--- src/rtl/brm_pkg.sv ---
// Shared types and helpers for the bounded-delay response monitor.
package brm_pkg;

  typedef enum logic {
    IDLE  = 1'b0,
    ARMED = 1'b1
  } state_t;

  localparam int DLY_W = 8;

  function automatic logic [DLY_W-1:0] sat_inc_dly(input logic [DLY_W-1:0] v);
    return (&v) ? v : v + 1'b1;
  endfunction

endpackage

--- src/rtl/bounded_response_monitor_if.sv ---
// Stream inputs, match values and verdict outputs of the response monitor.
interface bounded_response_monitor_if #(
  parameter int W     = 32,
  parameter int CNT_W = 16
);
  logic [W-1:0]     x_in;
  logic [W-1:0]     y_in;
  logic [W-1:0]     trig_val;
  logic [W-1:0]     resp_val;
  logic             busy;
  logic             pass;
  logic             fail;
  logic [CNT_W-1:0] pass_cnt;
  logic [CNT_W-1:0] fail_cnt;
  logic [CNT_W-1:0] overlap_cnt;

  modport master (
    output x_in, y_in, trig_val, resp_val,
    input  busy, pass, fail, pass_cnt, fail_cnt, overlap_cnt
  );

  modport slave (
    input  x_in, y_in, trig_val, resp_val,
    output busy, pass, fail, pass_cnt, fail_cnt, overlap_cnt
  );
endinterface

--- src/rtl/brm_sat_counter.sv ---
// Event counter that sticks at all-ones instead of wrapping.
module brm_sat_counter #(
  parameter int CNT_W = 16
) (
  input  logic             clk,
  input  logic             rst,
  input  logic             inc,
  output logic [CNT_W-1:0] cnt_o
);

  logic [CNT_W-1:0] cnt_q;

  always_ff @(posedge clk or posedge rst) begin
    if (rst) begin
      cnt_q <= '0;
    end else if (inc && (cnt_q != '1)) begin
      cnt_q <= cnt_q + 1'b1;
    end
  end

  assign cnt_o = cnt_q;

endmodule

--- src/rtl/bounded_response_monitor.sv ---
// Run-time checker for trigger |-> ##[MIN_DLY:MAX_DLY] response with registered pass/fail pulses.
// Defining BRM_UNBOUNDED_EN turns the window into ##[MIN_DLY:$]: no timeout, fail never fires.
module bounded_response_monitor
  import brm_pkg::*;
#(
  parameter int W       = 32,
  parameter int MIN_DLY = 1,
  parameter int MAX_DLY = 10,
  parameter int CNT_W   = 16
) (
  input  logic                       clk,
  input  logic                       rst,
  bounded_response_monitor_if.slave  mon
);

  localparam logic [DLY_W-1:0] MIN_L = DLY_W'(MIN_DLY);
  localparam logic [DLY_W-1:0] MAX_L = DLY_W'(MAX_DLY);

  logic [W-1:0]     x_w;
  logic [W-1:0]     y_w;
  logic             trig;
  logic             resp;

  state_t           state_q, state_d;
  logic [DLY_W-1:0] dly_q, dly_d;
  logic             pass_q, pass_d;
  logic             fail_q, fail_d;
  logic             ovl_inc;

  assign x_w  = mon.x_in;
  assign y_w  = mon.y_in;
  assign trig = (x_w == mon.trig_val);
  assign resp = (y_w == mon.resp_val);

  always_ff @(posedge clk or posedge rst) begin
    if (rst) begin
      state_q <= IDLE;
      dly_q   <= '0;
      pass_q  <= 1'b0;
      fail_q  <= 1'b0;
    end else begin
      state_q <= state_d;
      dly_q   <= dly_d;
      pass_q  <= pass_d;
      fail_q  <= fail_d;
    end
  end

  // dly_q holds the offset of the current cycle relative to the trigger cycle.
  always_comb begin
    state_d = state_q;
    dly_d   = dly_q;
    pass_d  = 1'b0;
    fail_d  = 1'b0;
    ovl_inc = 1'b0;
    case (state_q)
      IDLE: begin
        if (trig) begin
          state_d = ARMED;
          dly_d   = 8'd1;
        end
      end
      ARMED: begin
        ovl_inc = trig;
        if (dly_q < MIN_L) begin
          dly_d = sat_inc_dly(dly_q);
        end else if (resp) begin
          pass_d  = 1'b1;
          state_d = IDLE;
          dly_d   = '0;
`ifdef BRM_UNBOUNDED_EN
        end else begin
          dly_d = sat_inc_dly(dly_q);
        end
`else
        end else if (dly_q >= MAX_L) begin
          fail_d  = 1'b1;
          state_d = IDLE;
          dly_d   = '0;
        end else begin
          dly_d = sat_inc_dly(dly_q);
        end
`endif
      end
      default: begin
        state_d = IDLE;
        dly_d   = '0;
      end
    endcase
  end

  brm_sat_counter #(.CNT_W(CNT_W)) u_pass_cnt (
    .clk   (clk),
    .rst   (rst),
    .inc   (pass_d),
    .cnt_o (mon.pass_cnt)
  );

  brm_sat_counter #(.CNT_W(CNT_W)) u_fail_cnt (
    .clk   (clk),
    .rst   (rst),
    .inc   (fail_d),
    .cnt_o (mon.fail_cnt)
  );

  brm_sat_counter #(.CNT_W(CNT_W)) u_overlap_cnt (
    .clk   (clk),
    .rst   (rst),
    .inc   (ovl_inc),
    .cnt_o (mon.overlap_cnt)
  );

  assign mon.busy = (state_q == ARMED);
  assign mon.pass = pass_q;
  assign mon.fail = fail_q;

endmodule

--- src/flat_wrapper.sv ---
// flat-port wrapper written by rule: the top's interface ports become plain ports
module bounded_response_monitor_flat import brm_pkg::*;
#(
  parameter int W       = 32,
  parameter int MIN_DLY = 1,
  parameter int MAX_DLY = 10,
  parameter int CNT_W   = 16
)
  (clk, rst, mon_x_in, mon_y_in, mon_trig_val, mon_resp_val, mon_busy, mon_pass, mon_fail, mon_pass_cnt, mon_fail_cnt, mon_overlap_cnt);
  bounded_response_monitor_if #(.W(W), .CNT_W(CNT_W)) mon_i ();
  input  logic clk;
  input  logic rst;
  input wire logic [$bits(mon_i.x_in)-1:0] mon_x_in;
  input wire logic [$bits(mon_i.y_in)-1:0] mon_y_in;
  input wire logic [$bits(mon_i.trig_val)-1:0] mon_trig_val;
  input wire logic [$bits(mon_i.resp_val)-1:0] mon_resp_val;
  output wire logic [$bits(mon_i.busy)-1:0] mon_busy;
  output wire logic [$bits(mon_i.pass)-1:0] mon_pass;
  output wire logic [$bits(mon_i.fail)-1:0] mon_fail;
  output wire logic [$bits(mon_i.pass_cnt)-1:0] mon_pass_cnt;
  output wire logic [$bits(mon_i.fail_cnt)-1:0] mon_fail_cnt;
  output wire logic [$bits(mon_i.overlap_cnt)-1:0] mon_overlap_cnt;
  assign mon_i.x_in = mon_x_in;
  assign mon_i.y_in = mon_y_in;
  assign mon_i.trig_val = mon_trig_val;
  assign mon_i.resp_val = mon_resp_val;
  assign mon_busy = mon_i.busy;
  assign mon_pass = mon_i.pass;
  assign mon_fail = mon_i.fail;
  assign mon_pass_cnt = mon_i.pass_cnt;
  assign mon_fail_cnt = mon_i.fail_cnt;
  assign mon_overlap_cnt = mon_i.overlap_cnt;
  bounded_response_monitor #(.W(W), .MIN_DLY(MIN_DLY), .MAX_DLY(MAX_DLY), .CNT_W(CNT_W)) u_core (.clk(clk), .rst(rst), .mon(mon_i));
endmodule
--- config.mk ---
export PLATFORM = asap7
export DESIGN_NAME = bounded_response_monitor_flat
export DESIGN_NICKNAME = d
export VERILOG_FILES = /design/src/rtl/brm_pkg.sv /design/src/rtl/bounded_response_monitor_if.sv /design/src/rtl/brm_sat_counter.sv /design/src/rtl/bounded_response_monitor.sv /design/src/flat_wrapper.sv
export SDC_FILE = /design/constraint.sdc
export NUM_CORES = 1
export LEC_CHECK = 0
export ABC_AREA = 1
export BUFFER_PORTS_ARGS = -buffer_cell BUFx4_ASAP7_75t_R
export CORE_MARGIN = 3
export CORE_UTILIZATION = 53
export CORNER = BC
export DETAILED_ROUTE_END_ITERATION = 8
export GPL_TIMING_DRIVEN = 0
export PLACE_DENSITY = 0.83
export SLEW_MARGIN = 10
export SYNTH_ARGS = -nofsm -noshare
export SYNTH_HDL_FRONTEND = slang
export SYNTH_SLANG_ARGS = --single-unit
--- constraint.sdc ---
# times in ps, capacitances in fF
create_clock -name clk -period 310 [get_ports clk]
set_clock_uncertainty 20 [all_clocks]
set_input_delay 62 -clock clk [delete_from_list [all_inputs] [get_ports clk]]
set_output_delay 62 -clock clk [all_outputs]
set_load 5 [all_outputs]
Yosys cells after proc, flatten, opt, wreduce, memory -nomap -nowiden
Index checks and enable logic that the tools add are counted.
{"block": "word_totals", "reg_bits": 59, "in_bits": 130, "out_inout_bits": 51, "word_cells": 43}
{"block": "classes", "n_addsub": 4, "n_lt_le_gt_ge": 2, "eq_ne": 6, "n_mux": 19, "bitwise_logic": 1, "reduce_logical": 4}
{"cell": "32-bit equality test", "count": 2}
{"cell": "16-bit by 1-bit adder with 16-bit output (second input constant)", "count": 3}
{"cell": "16-bit != test (second input constant)", "count": 3}
{"cell": "8-bit two-way mux", "count": 5}
{"cell": "8-bit one-hot mux with 2 select lines", "count": 1}
{"cell": "1-bit two-way mux", "count": 12}
{"cell": "8-bit by 1-bit adder with 8-bit output (second input constant)", "count": 1}
{"cell": "8-bit by 4-bit >= comparator with 1-bit output (second input constant)", "count": 1}
{"cell": "8-bit by 1-bit less-than comparator with 1-bit output (second input constant)", "count": 1}
{"cell": "8-bit AND reduction", "count": 1}
{"cell": "1-bit logical AND", "count": 3}
{"cell": "2-bit by 1-bit != test with 1-bit output (second input constant)", "count": 1}
{"cell": "1-bit one-hot mux with 2 select lines", "count": 1}
{"cell": "1-bit NOT", "count": 1}

Logic depth before layout (Yosys ltp)
Gate-level depths: netlist of the first run.
{"block": "depth", "ltp_word": 6, "depth_mapped": 11}

By module
A second synthesis of the first run with hierarchy kept.
{"block": "unflattened", "hier_cells": 597, "hier_area_um2": 78.338}
{"mod": "brm_sat_counter", "instances": 3, "cells_each": 121, "area_per_inst_um2": 16.053, "seq_area_each_um2": 6.065}
{"mod": "bounded_response_monitor", "instances": 1, "cells_each": 234, "area_per_inst_um2": 30.181, "seq_area_each_um2": 2.654}

Worst setup path after synthesis of the first run
Ideal clock, no wire load.
{"block": "synth_path", "path_type": "input to register", "startpoint": "input port mon_trig_val[3]", "endpoint": "register u_core.u_overlap_cnt.cnt_q[0], in the netlist u_core.u_overlap_cnt.cnt_o[0]", "setup_ps": 14.7, "t_arrival_ps": 213.8, "slack_ps": 61.5, "stages": 9, "path_buffers": 0, "path_cell_list": "XNOR2x2 -> NAND2x1 -> NOR2x1 -> NAND2x1 -> NOR2x1 -> NAND2x1 -> NOR2x1 -> NAND2x2 -> XOR2x2"}
{"block": "synth_between", "elab_chain_cells": 3}
{"item": "start, declared", "line": "flat_wrapper.sv:15", "source": "input wire logic [$bits(mon_i.trig_val)-1:0] mon_trig_val;"}
{"item": "32-bit equality test", "line": "bounded_response_monitor.sv:32", "source": "assign trig = (x_w == mon.trig_val);"}
{"item": "1-bit two-way mux", "line": "bounded_response_monitor.sv:56", "source": "case (state_q)"}
{"item": "1-bit logical AND", "line": "brm_sat_counter.sv:16", "source": "end else if (inc && (cnt_q != '1)) begin"}
{"item": "end signal, assigned", "line": "brm_sat_counter.sv:17", "source": "cnt_q <= cnt_q + 1'b1;"}
{"item": "end, declared", "line": "brm_sat_counter.sv:11", "source": "logic [CNT_W-1:0] cnt_q;"}
Every way passes these cells.
A chain may end at the register's enable or synchronous reset.

Final worst setup path of the first run
{"block": "layout_path", "startpoint": "register u_core.u_overlap_cnt.cnt_q[0], in the netlist u_core.u_overlap_cnt.cnt_o[0]", "endpoint": "register u_core.u_overlap_cnt.cnt_q[7], in the netlist u_core.u_overlap_cnt.cnt_o[7]"}
{"block": "layout_between", "elab_chain_cells": 2, "word_cells_on_any_way": 3}
{"item": "parallel branches: the longest is 2 deep, another holds 16-bit by 1-bit adder with 16-bit output"}
Parallel ways; which one is timed is not known.

==> qor.txt, run 1 <==
main combinational cell family by area after synthesis -> simple AND/OR/NAND/NOR gates
slew margin rel. -> 0.7040
core area -> 132.3 µm²
via/cell ratio -> 6.023
Routability Congestion -> 0.5426
post-synthesis adder-cell area fraction -> 0
placed cell area -> 96.14 µm²
Final min period -> 266.1 ps
CTS root buffer -> BUFx4
Clk Latency, worst-skew pair -> 46 ps
CTS Buf Count -> 5
initial DRC count -> 61
fin area -> 97.04 µm²
Req. time, crit path -> 323 ps
WL final -> 1749 µm
Boundary Pins -> 181
PwrDens -> 4692 nW/µm²
routed len/inst -> 2.100 µm
peak supply drop -> 0.001787 V
Worst Path Buf+Inv -> 1
simple-gate share of the synthesized area -> 0.2686
IO Port Bufs -> 180
die height -> 17.71 µm
crit path DAT -> 279 ps
Die Span X -> 17.71 µm
sequential element share of the synthesized area -> 0.2871
clock slew at reported path FFs -> 24 ps
leakage power -> 62.13 nW
final layout net count -> 878
share of cells above drive strength 1 -> 0.4166
global-route usage over all layers -> 0.06797
FILL cells -> 694
DR WL M4 -> 372 µm
Hold Path Class -> reg2reg
period utilization -> 0.8583
Post-Synthesis Cells -> 506
Initial Utilization -> 0.5491
CP max stage cell -> DFFASRHQNx1
Sw Share -> 0.3096
net switching power -> 141.0 µW
area grow syn2layout -> 33.63%
# rows -> 42
area of the mapped netlist -> 72.62 µm²
Vias -> 5017
CTS Buffer Depth -> 2
final global-route overflow total -> 0
TritonRoute pass-1 iters -> 2
final hold vios -> 0
status -> finished, final reports clean
Logic pwr share -> 0.332
crit path max fanout -> 10
Flop pwr share -> 0.329
Die Area -> 313.5 µm²
Post-CTS Resized -> 0
CTS tree -> done
CP most frequent cell -> NAND2x2
Worst Setup SP -> u_core.u_overlap_cnt.cnt_o[0]$_DFFE_PP0P_
endpoint class of the critical path -> register
Post-CTS Repair Setup Buffers -> 0
most frequent cells in the layout -> BUFx4, OAI21x1, NAND2x1
CP max stage delay -> 60 ps
most common library cell in the layout ignoring fill and taps -> BUFx4
max-slew violations -> 0
setup TNS -> 0 ps
area fraction in compound gates after synthesis -> 0.1450
Syn Area/Cell -> 0.1435 µm²
DP HPWL -> 1591 µm
cts hold-fix bufs -> 0
post-synthesis cell type count -> 32
CTS sink cnt -> 55
synth warn -> 1
clock power share -> 0.339
MaxCap Viol Count -> 0
first-pass GRT wire length -> 2736 µm
drt drc -> 0
final setup fails -> 0
M2 wire length -> 441 µm
largest net degree at the start of global routing -> 31
HP Start -> u_core.u_overlap_cnt.cnt_o[15]$_DFFE_PP0P_
Synth Register Bits -> 55
CP Class -> reg2reg
worst r2r src -> u_core.u_overlap_cnt.cnt_o[0]$_DFFE_PP0P_
RSZ-0062 raised after global routing -> no
post-synthesis xor/xnor area fraction -> 0.2361
ant diodes -> 0
worst slew pin tran -> 94.73 ps
Int Power -> 314.3 µW
fmax -> 3759 MHz
CP startpoint kind -> register
WL M3 -> 753 µm
# H-tree levels -> 2
kind of cell adding the most delay to the critical path -> simple AND/OR/NAND/NOR gates
ANT nets after route -> 0
crit path cell chain -> NOR2x2, NAND2x2, NOR2x2, NAND2x2, NOR2x2, NAND2x2, NOR2x2, NAND2x2, NAND2x2, BUFx12f, OAI21x1
vias in the first global route -> 5325
-- cell usage after synthesis, drive strengths merged --
master,n,share of area
OAI21,86,0.14
NAND2,76,0.10
XOR2,69,0.16
INV,64,0.041
NOR2,61,0.082
DFFASRHQN,55,0.29
XNOR2,35,0.077
NAND3,24,0.058
BUF,12,0.022
AND3,5,0.0060
AND2,4,0.0048
NOR3,4,0.011
AND4,2,0.0028
AO21,2,0.0024
OA21,2,0.0028
OR4,2,0.0028
AOI21,1,0.0016
OR2,1,0.0012
TIEHI,1,0.00060
-- through the flow --
stage          instances  utilization  total power [mW]  hold slack [ps]  setup slack (ps)
2_1_floorplan        560            -            0.2341            15.81             61.48
3_3_place_gp         824       0.7243            0.3033            16.64             35.76
3_5_place_dp         825       0.7269            0.3071            17.26             32.52
4_1_cts              833       0.7337            0.4597            17.53             43.45
5_1_grt              833       0.7337            0.4714            18.74             32.54
6_report             833       0.7337            0.4554            17.38             43.94
-- power by group through the flow --
stage / Combinational (mW) / Clock, mW / Sequential [mW]
after floorplan: 0.0789 / 0 / 0.155
after global placement: 0.148 / 0 / 0.155
after detailed placement: 0.152 / 0 / 0.155
after CTS: 0.152 / 0.158 / 0.150
after global routing: 0.157 / 0.165 / 0.150
final: 0.151 / 0.154 / 0.150
-- path summary, 6_finish.rpt --
path	cells past startpoint	slack (ps)	end
worst max-delay path	11	44	u_core.u_overlap_cnt.cnt_o[7]$_DFFE_PP0P_
worst min-delay path	1	17	u_core.u_overlap_cnt.cnt_o[15]$_DFFE_PP0P_
worst max register to register	11	44	u_core.u_overlap_cnt.cnt_o[7]$_DFFE_PP0P_
worst min register to register	1	17	u_core.u_overlap_cnt.cnt_o[15]$_DFFE_PP0P_
max in group asynchronous	3	191	u_core.u_fail_cnt.cnt_o[12]$_DFFE_PP0P_
min in group asynchronous	2	18	u_core.mon.busy$_DFF_PP0_
-- per-layer routing --
| layer | global-route usage | up-vias | part of all wire |
|---|---|---|---|
| M5 | 0.04268 | 8 | 0.10 |
| M3 | 0.1240 | 293 | 0.43 |
| M1 | - | 1948 | - |
| M4 | 0.07552 | 118 | 0.21 |
| M7 | 0 | - | 0 |
| M6 | 0 | 8 | 0 |
| M2 | 0.09861 | 2642 | 0.25 |
-- layout make-up --
class | instances | area (µm²) | share of cell area
Buffer | 12 | 1.604 | 0.01653
Clock buffer | 7 | 0.8165 | 0.008413
Clock inverter | 1 | 0.08748 | 0.0009014
Inverter | 64 | 2.960 | 0.03050
Multi-Input combinational cell | 374 | 47.18 | 0.4862
Sequential cell | 55 | 20.85 | 0.2148
Tap cell | 84 | 2.449 | 0.02524
Tie cell | 55 | 2.406 | 0.02479
Timing Repair Buffer | 181 | 18.69 | 0.1926
-- sequential cells by signal (all words and copies together), names as in the netlist --
signal                      count
u_core.mon.pass                 1
u_core.mon.busy                 1
u_core.dly_q                    4
u_core.u_overlap_cnt.cnt_o     16
u_core.mon.fail                 1
u_core.u_fail_cnt.cnt_o        16
u_core.u_pass_cnt.cnt_o        16
-- kinds of logic after synthesis --
family / after synthesis
xor+xnor: 104
flops: 55
simple gates: 179
buf+inv: 76
other cells: 1
compound gates: 91
(Power assumes the default switching activity.)
==> run 2, diff against run 1 <==
Settings changed: CORE_MARGIN 3 to 1.
==> run 2 against run 1 <==
Die area down 40%. Routed wire length down 20%. Via count down 1.3%. Worst hold slack worse by 7.1 ps. Largest power group is now combinational logic. Power down 1.6%. Sequential power about the same. Register-to-register slack better by 2 ps. Global-route usage up 2.5 points.
==> qor.txt, run 2 (same netlist as run 1, synthesis figures left out) <==
final global-route overflow total -> 0 (unchanged)
largest net degree at the start of global routing -> 39 (was 31)
CTS root buffer -> BUFx4 (unchanged)
peak supply drop -> 0.002097 V (was 0.001787 V)
cts hold-fix bufs -> 0 (unchanged)
fmax -> 3783 MHz (was 3759 MHz)
Post-CTS Resized -> 0 (unchanged)
CP Class -> reg2reg (unchanged)
Boundary Pins -> 181 (unchanged)
Vias -> 4953 (was 5017)
CTS tree -> done (unchanged)
# H-tree levels -> 2 (unchanged)
R2R cell count -> 11 (unchanged)
routed len/inst -> 1.672 µm (was 2.100 µm)
Initial Utilization -> 0.5363 (was 0.5491)
CTS sink cnt -> 55 (unchanged)
via/cell ratio -> 5.932 (was 6.023)
final layout net count -> 878 (unchanged)
ant diodes -> 0 (unchanged)
share of cells above drive strength 1 -> 0.4166 (unchanged)
Die Span X -> 13.71 µm (was 17.71 µm)
max-slew violations -> 0 (unchanged)
# rows -> 43 (was 42)
DP HPWL -> 1236 µm (was 1591 µm)
final setup fails -> 0 (unchanged)
R2R Path End -> u_core.u_overlap_cnt.cnt_o[2]$_DFFE_PP0P_ (was u_core.u_overlap_cnt.cnt_o[7]$_DFFE_PP0P_)
Post-CTS Repair Setup Buffers -> 0 (unchanged)
period utilization -> 0.8527 (was 0.8583)
most frequent cells in the layout -> BUFx4, OAI21x1, NAND2x1 (unchanged)
Req. time, crit path -> 322 ps (was 323 ps)
first-pass GRT wire length -> 2320 µm (was 2736 µm)
IO Port Bufs -> 180 (unchanged)
MaxCap Viol Count -> 0 (unchanged)
worst r2r src -> u_core.u_overlap_cnt.cnt_o[0]$_DFFE_PP0P_ (unchanged)
WL final -> 1396 µm (was 1749 µm)
ANT nets after route -> 0 (unchanged)
PwrDens -> 4617 nW/µm² (was 4692 nW/µm²)
setup TNS -> 0 ps (unchanged)
crit path max fanout -> 10 (unchanged)
Clk Latency, worst-skew pair -> 46 ps (about the same)
leakage power -> 62.07 nW (was 62.13 nW)
worst slew pin tran -> 69.22 ps (was 94.73 ps)
status -> finished, final reports clean (unchanged)
global-route usage over all layers -> 0.09299 (was 0.06797)
CTS Buf Count -> 5 (unchanged)
TritonRoute pass-1 iters -> 4 (was 2)
Die Area -> 187.8 µm² (was 313.5 µm²)
RSZ-0062 raised after global routing -> no (unchanged)
slew margin rel. -> 0.7837 (was 0.7040)
Hold Path Class -> in2async (was reg2reg)
CTS Buffer Depth -> 2 (unchanged)
area grow syn2layout -> 33.65% (was 33.63%)
fin area -> 97.06 µm² (was 97.04 µm²)
Routability Congestion -> 0.5629 (was 0.5426)
endpoint class of the critical path -> register (unchanged)
final hold vios -> 0 (unchanged)
initial DRC count -> 19 (was 61)
drt drc -> 0 (unchanged)
core area -> 135.4 µm² (was 132.3 µm²)
FILL cells -> 719 (was 694)
Worst R2R Setup Slack -> 46 ps (was 44 ps)
placed cell area -> 96.20 µm² (was 96.14 µm²)
crit path DAT -> 276 ps (was 279 ps)
die height -> 13.71 µm (was 17.71 µm)
vias in the first global route -> 5106 (was 5325)
most common library cell in the layout ignoring fill and taps -> BUFx4 (unchanged)
Final min period -> 264.3 ps (was 266.1 ps)
clock slew at reported path FFs -> 25 ps (was 24 ps)
CP startpoint kind -> register (unchanged)
## run 2: cell types whose count changed in the layout (fill, tap and decap cells not counted)
cell | previous run | this run
BUFx8 | 0 | 1
BUFx2 | 3 | 2
BUFx12 | 1 | 0
INVx5 | 0 | 1
INVx4 | 2 | 1
INVx3 | 2 | 3
## run 2: metrics by stage
stage                 util  power (mW)  std cells  setup WS (ps)  hold slack, ps
CTS                 0.7167      0.4518        835          46.28           11.42
finish              0.7167      0.4481        835          45.66           10.24
detailed placement  0.7104      0.3067        827          33.00           17.22
global placement    0.7079      0.3033        826          35.99           16.87
floorplan                -      0.2341        560          61.48           15.81
global route        0.7167      0.4643        835          36.25           10.46
## run 2: how the worst max path moves through the flow
| stage | startpoint | to | slack (ps) | cells after the start |
|---|---|---|---|---|
| floorplan | mon_trig_val[3] | u_core.u_overlap_cnt.cnt_o[0]$_DFFE_PP0P_ | 61 | 9 |
| CTS | u_core.u_overlap_cnt.cnt_o[0]$_DFFE_PP0P_ | u_core.u_overlap_cnt.cnt_o[2]$_DFFE_PP0P_ | 46 | 11 |
| global route | u_core.u_overlap_cnt.cnt_o[0]$_DFFE_PP0P_ | u_core.u_overlap_cnt.cnt_o[2]$_DFFE_PP0P_ | 36 | 11 |
| finish | u_core.u_overlap_cnt.cnt_o[0]$_DFFE_PP0P_ | u_core.u_overlap_cnt.cnt_o[2]$_DFFE_PP0P_ | 46 | 11 |
| detailed placement | mon_resp_val[19] | u_core.u_fail_cnt.cnt_o[2]$_DFFE_PP0P_ | 33 | 11 |
| global placement | mon_resp_val[19] | u_core.u_fail_cnt.cnt_o[3]$_DFFE_PP0P_ | 36 | 11 |
## run 2: power by group
group / total [mW] / internal, mW / switching (mW)
sequential: 0.150 / 0.150 / 0.0000000172
clock: 0.147 / 0.0582 / 0.0891
combinational: 0.151 / 0.0973 / 0.0537
total: 0.448 / 0.305 / 0.143
## run 2: routing by layer
| layer | up-vias | track usage | wire length [µm] |
|---|---|---|---|
| M1 | 1943 | - | - |
| M2 | 2600 | 0.1699 | 426 |
| M3 | 308 | 0.1906 | 694 |
| M4 | 100 | 0.05473 | 183 |
| M5 | 2 | 0.04193 | 91 |
| M6 | 0 | 0 | 0 |
| M7 | - | 0 | 0 |
## run 2: worst max-delay path: stages, from the launching register on
cell	delay, ps
DFFASRHQNx1	60
NOR2x2	20
NAND2x2	16
NOR2x2	12
NAND2x2	13
NOR2x2	17
NAND2x2	19
NOR2x2	13
NAND2x2	10
NAND2x2	17
BUFx12f	21
OAI21x1	10
## run 2: layout make-up
type / count / area, µm² / share of cell area
timing repair buffer: 181 / 18.69 / 0.1926
buffer: 12 / 1.604 / 0.01652
tie: 55 / 2.406 / 0.02479
clock buffer: 6 / 0.6853 / 0.007060
clock inverter: 2 / 0.1750 / 0.001803
multi-input combinational: 374 / 47.18 / 0.4861
sequential: 55 / 20.85 / 0.2148
inverter: 64 / 2.960 / 0.03049
tap: 86 / 2.508 / 0.02584
==> run 3, diff against run 2 <==
Settings changed: MAX_ROUTING_LAYER from default to M5.
==> run 3 against run 2 <==
Fmax grew 0.13%. Non-clock buffer count stayed put. Combinational power about the same. Sequential share of layout area is the same. Utilization did not move. Die area unchanged. Design area unchanged. Sequential power is essentially flat.
==> qor.txt, run 3 (same netlist as run 1, synthesis figures left out) <==
Non-Filler Instances -> 835 (unchanged)
max layer used -> M5
Req. time, crit path -> 322 ps (about the same)
drt drc -> 0 (unchanged)
IO Port Bufs -> 180 (unchanged)
Vias -> 4958 (was 4953)
global-route usage over all layers -> 0.1213 (was 0.09299)
die height -> 13.71 µm (unchanged)
CP Class -> reg2reg (unchanged)
net switching power -> 142.5 µW (was 142.8 µW)
WL M3 -> 680 µm (was 694 µm)
Routability Congestion -> 0.6145 (was 0.5629)
Initial Utilization -> 0.5363 (unchanged)
DP HPWL -> 1236 µm (unchanged)
Sw Share -> 0.3181 (was 0.3186)
placed cell area -> 96.20 µm² (unchanged)
RSZ-0062 raised after global routing -> no (unchanged)
final global-route overflow total -> 0 (unchanged)
CTS root buffer -> BUFx4 (unchanged)
final worst slack -> 46.01 ps (was 45.66 ps)
CTS sink cnt -> 55 (unchanged)
crit path max fanout -> 10 (unchanged)
MaxCap Viol Count -> 0 (unchanged)
endpoint class of the critical path -> register (unchanged)
final setup fails -> 0 (unchanged)
CTS tree -> done (unchanged)
vias in the first global route -> 5143 (was 5106)
Post-CTS Resized -> 0 (unchanged)
# rows -> 43 (unchanged)
final hold vios -> 0 (unchanged)
Flop pwr share -> 0.335 (was 0.334)
via/cell ratio -> 5.938 (was 5.932)
dpl cells -> 827 (unchanged)
crit path DAT -> 276 ps (about the same)
core area -> 135.4 µm² (unchanged)
share of cells above drive strength 1 -> 0.4166 (unchanged)
initial DRC count -> 29 (was 19)
area grow syn2layout -> 33.65% (unchanged)
CTS Buf Count -> 5 (unchanged)
most common library cell in the layout ignoring fill and taps -> BUFx4 (unchanged)
fin area -> 97.06 µm² (unchanged)
M2 wire length -> 449 µm (was 426 µm)
fmax -> 3788 MHz (was 3783 MHz)
TritonRoute pass-1 iters -> 4 (unchanged)
PwrDens -> 4613 nW/µm² (was 4617 nW/µm²)
status -> finished, final reports clean (unchanged)
max-slew violations -> 0 (unchanged)
CP startpoint kind -> register (unchanged)
Boundary Pins -> 181 (unchanged)
most frequent cells in the layout -> BUFx4, OAI21x1, NAND2x1 (unchanged)
routed len/inst -> 1.665 µm (was 1.672 µm)
Post-CTS Repair Setup Buffers -> 0 (unchanged)
slew margin rel. -> 0.7844 (was 0.7837)
dpl ws -> 32.89 ps (was 33.00 ps)
Die Span X -> 13.71 µm (unchanged)
clock power share -> 0.328 (was 0.329)
setup TNS -> 0 ps (unchanged)
Hold Path Class -> in2async (unchanged)
final layout net count -> 878 (unchanged)
ant diodes -> 0 (unchanged)
Int Power -> 305.3 µW (about the same)
# H-tree levels -> 2 (unchanged)
WL final -> 1390 µm (was 1396 µm)
period utilization -> 0.8516 (was 0.8527)
ANT nets after route -> 0 (unchanged)
Die Area -> 187.8 µm² (unchanged)
R2R cell count -> 11 (unchanged)
Final min period -> 264.0 ps (was 264.3 ps)
DR WL M4 -> 160 µm (was 183 µm)
Logic pwr share -> 0.337 (about the same)
worst slew pin tran -> 68.99 ps (was 69.22 ps)
Final Power -> 447.8 µW (was 448.1 µW)
largest net degree at the start of global routing -> 39 (unchanged)
leakage power -> 62.07 nW (unchanged)
CTS Buffer Depth -> 2 (unchanged)
first-pass GRT wire length -> 2310 µm (was 2320 µm)
peak supply drop -> 0.002094 V (was 0.002097 V)
cts hold-fix bufs -> 0 (unchanged)
Clk Latency, worst-skew pair -> 45 ps (was 46 ps)
clock slew at reported path FFs -> 24 ps (was 25 ps)
run 3: cell counts in the layout (fill, tap and decap cells not counted):
Identical to the previous run, type by type.
run 3: area by class of cell:
| class | count | area (µm²) |
|---|---|---|
| clock inverter | 2 | 0.1750 |
| clock buffer | 6 | 0.6853 |
| inverter | 64 | 2.960 |
| timing repair buffer | 181 | 18.69 |
| fill | 719 | 38.36 |
| multi-input combinational | 374 | 47.18 |
| tie | 55 | 2.406 |
| sequential | 55 | 20.85 |
| buffer | 12 | 1.604 |
| tap | 86 | 2.508 |
run 3: critical path: stages, from the launching register on:
cell	delay (ps)
DFFASRHQNx1	60
NOR2x2	20
NAND2x2	16
NOR2x2	12
NAND2x2	13
NOR2x2	17
NAND2x2	19
NOR2x2	13
NAND2x2	10
NAND2x2	17
BUFx12f	21
OAI21x1	10
run 3: layer usage:
metal  global-route usage  up-vias
M1                      -     1942
M2                 0.1772     2616
M3                 0.1891      304
M4                0.04766       96
M5                0.04345        0
M6                      -        0
M7                      -        -
run 3: power by group through the flow:
stage	Clock, mW	Sequential (mW)	Combinational (mW)
final	0.147	0.150	0.151
after global routing	0.157	0.150	0.157
after CTS	0.150	0.150	0.152
after detailed placement	0	0.155	0.152
after global placement	0	0.155	0.148
after floorplan	0	0.155	0.0789
run 3: final timing paths:
check,start,end,slack [ps]
hold reg to reg,u_core.u_overlap_cnt.cnt_o[15]$_DFFE_PP0P_,u_core.u_overlap_cnt.cnt_o[15]$_DFFE_PP0P_,18
setup / recovery,u_core.u_overlap_cnt.cnt_o[0]$_DFFE_PP0P_,u_core.u_overlap_cnt.cnt_o[2]$_DFFE_PP0P_,46
setup reg to reg,u_core.u_overlap_cnt.cnt_o[0]$_DFFE_PP0P_,u_core.u_overlap_cnt.cnt_o[2]$_DFFE_PP0P_,46
max in group asynchronous,rst,u_core.u_pass_cnt.cnt_o[13]$_DFFE_PP0P_,206
hold / removal,rst,u_core.u_overlap_cnt.cnt_o[13]$_DFFE_PP0P_,11
min in group clk,u_core.u_overlap_cnt.cnt_o[15]$_DFFE_PP0P_,u_core.u_overlap_cnt.cnt_o[15]$_DFFE_PP0P_,18
run 3: stage by stage:
| step | util | hold WS [ps] |
|---|---|---|
| after detailed placement | 0.7104 | 17.22 |
| after CTS | 0.7167 | 11.40 |
| final | 0.7167 | 11.49 |
| after global routing | 0.7167 | 10.89 |
| after global placement | 0.7079 | 16.88 |
| after floorplan | - | 15.81 |
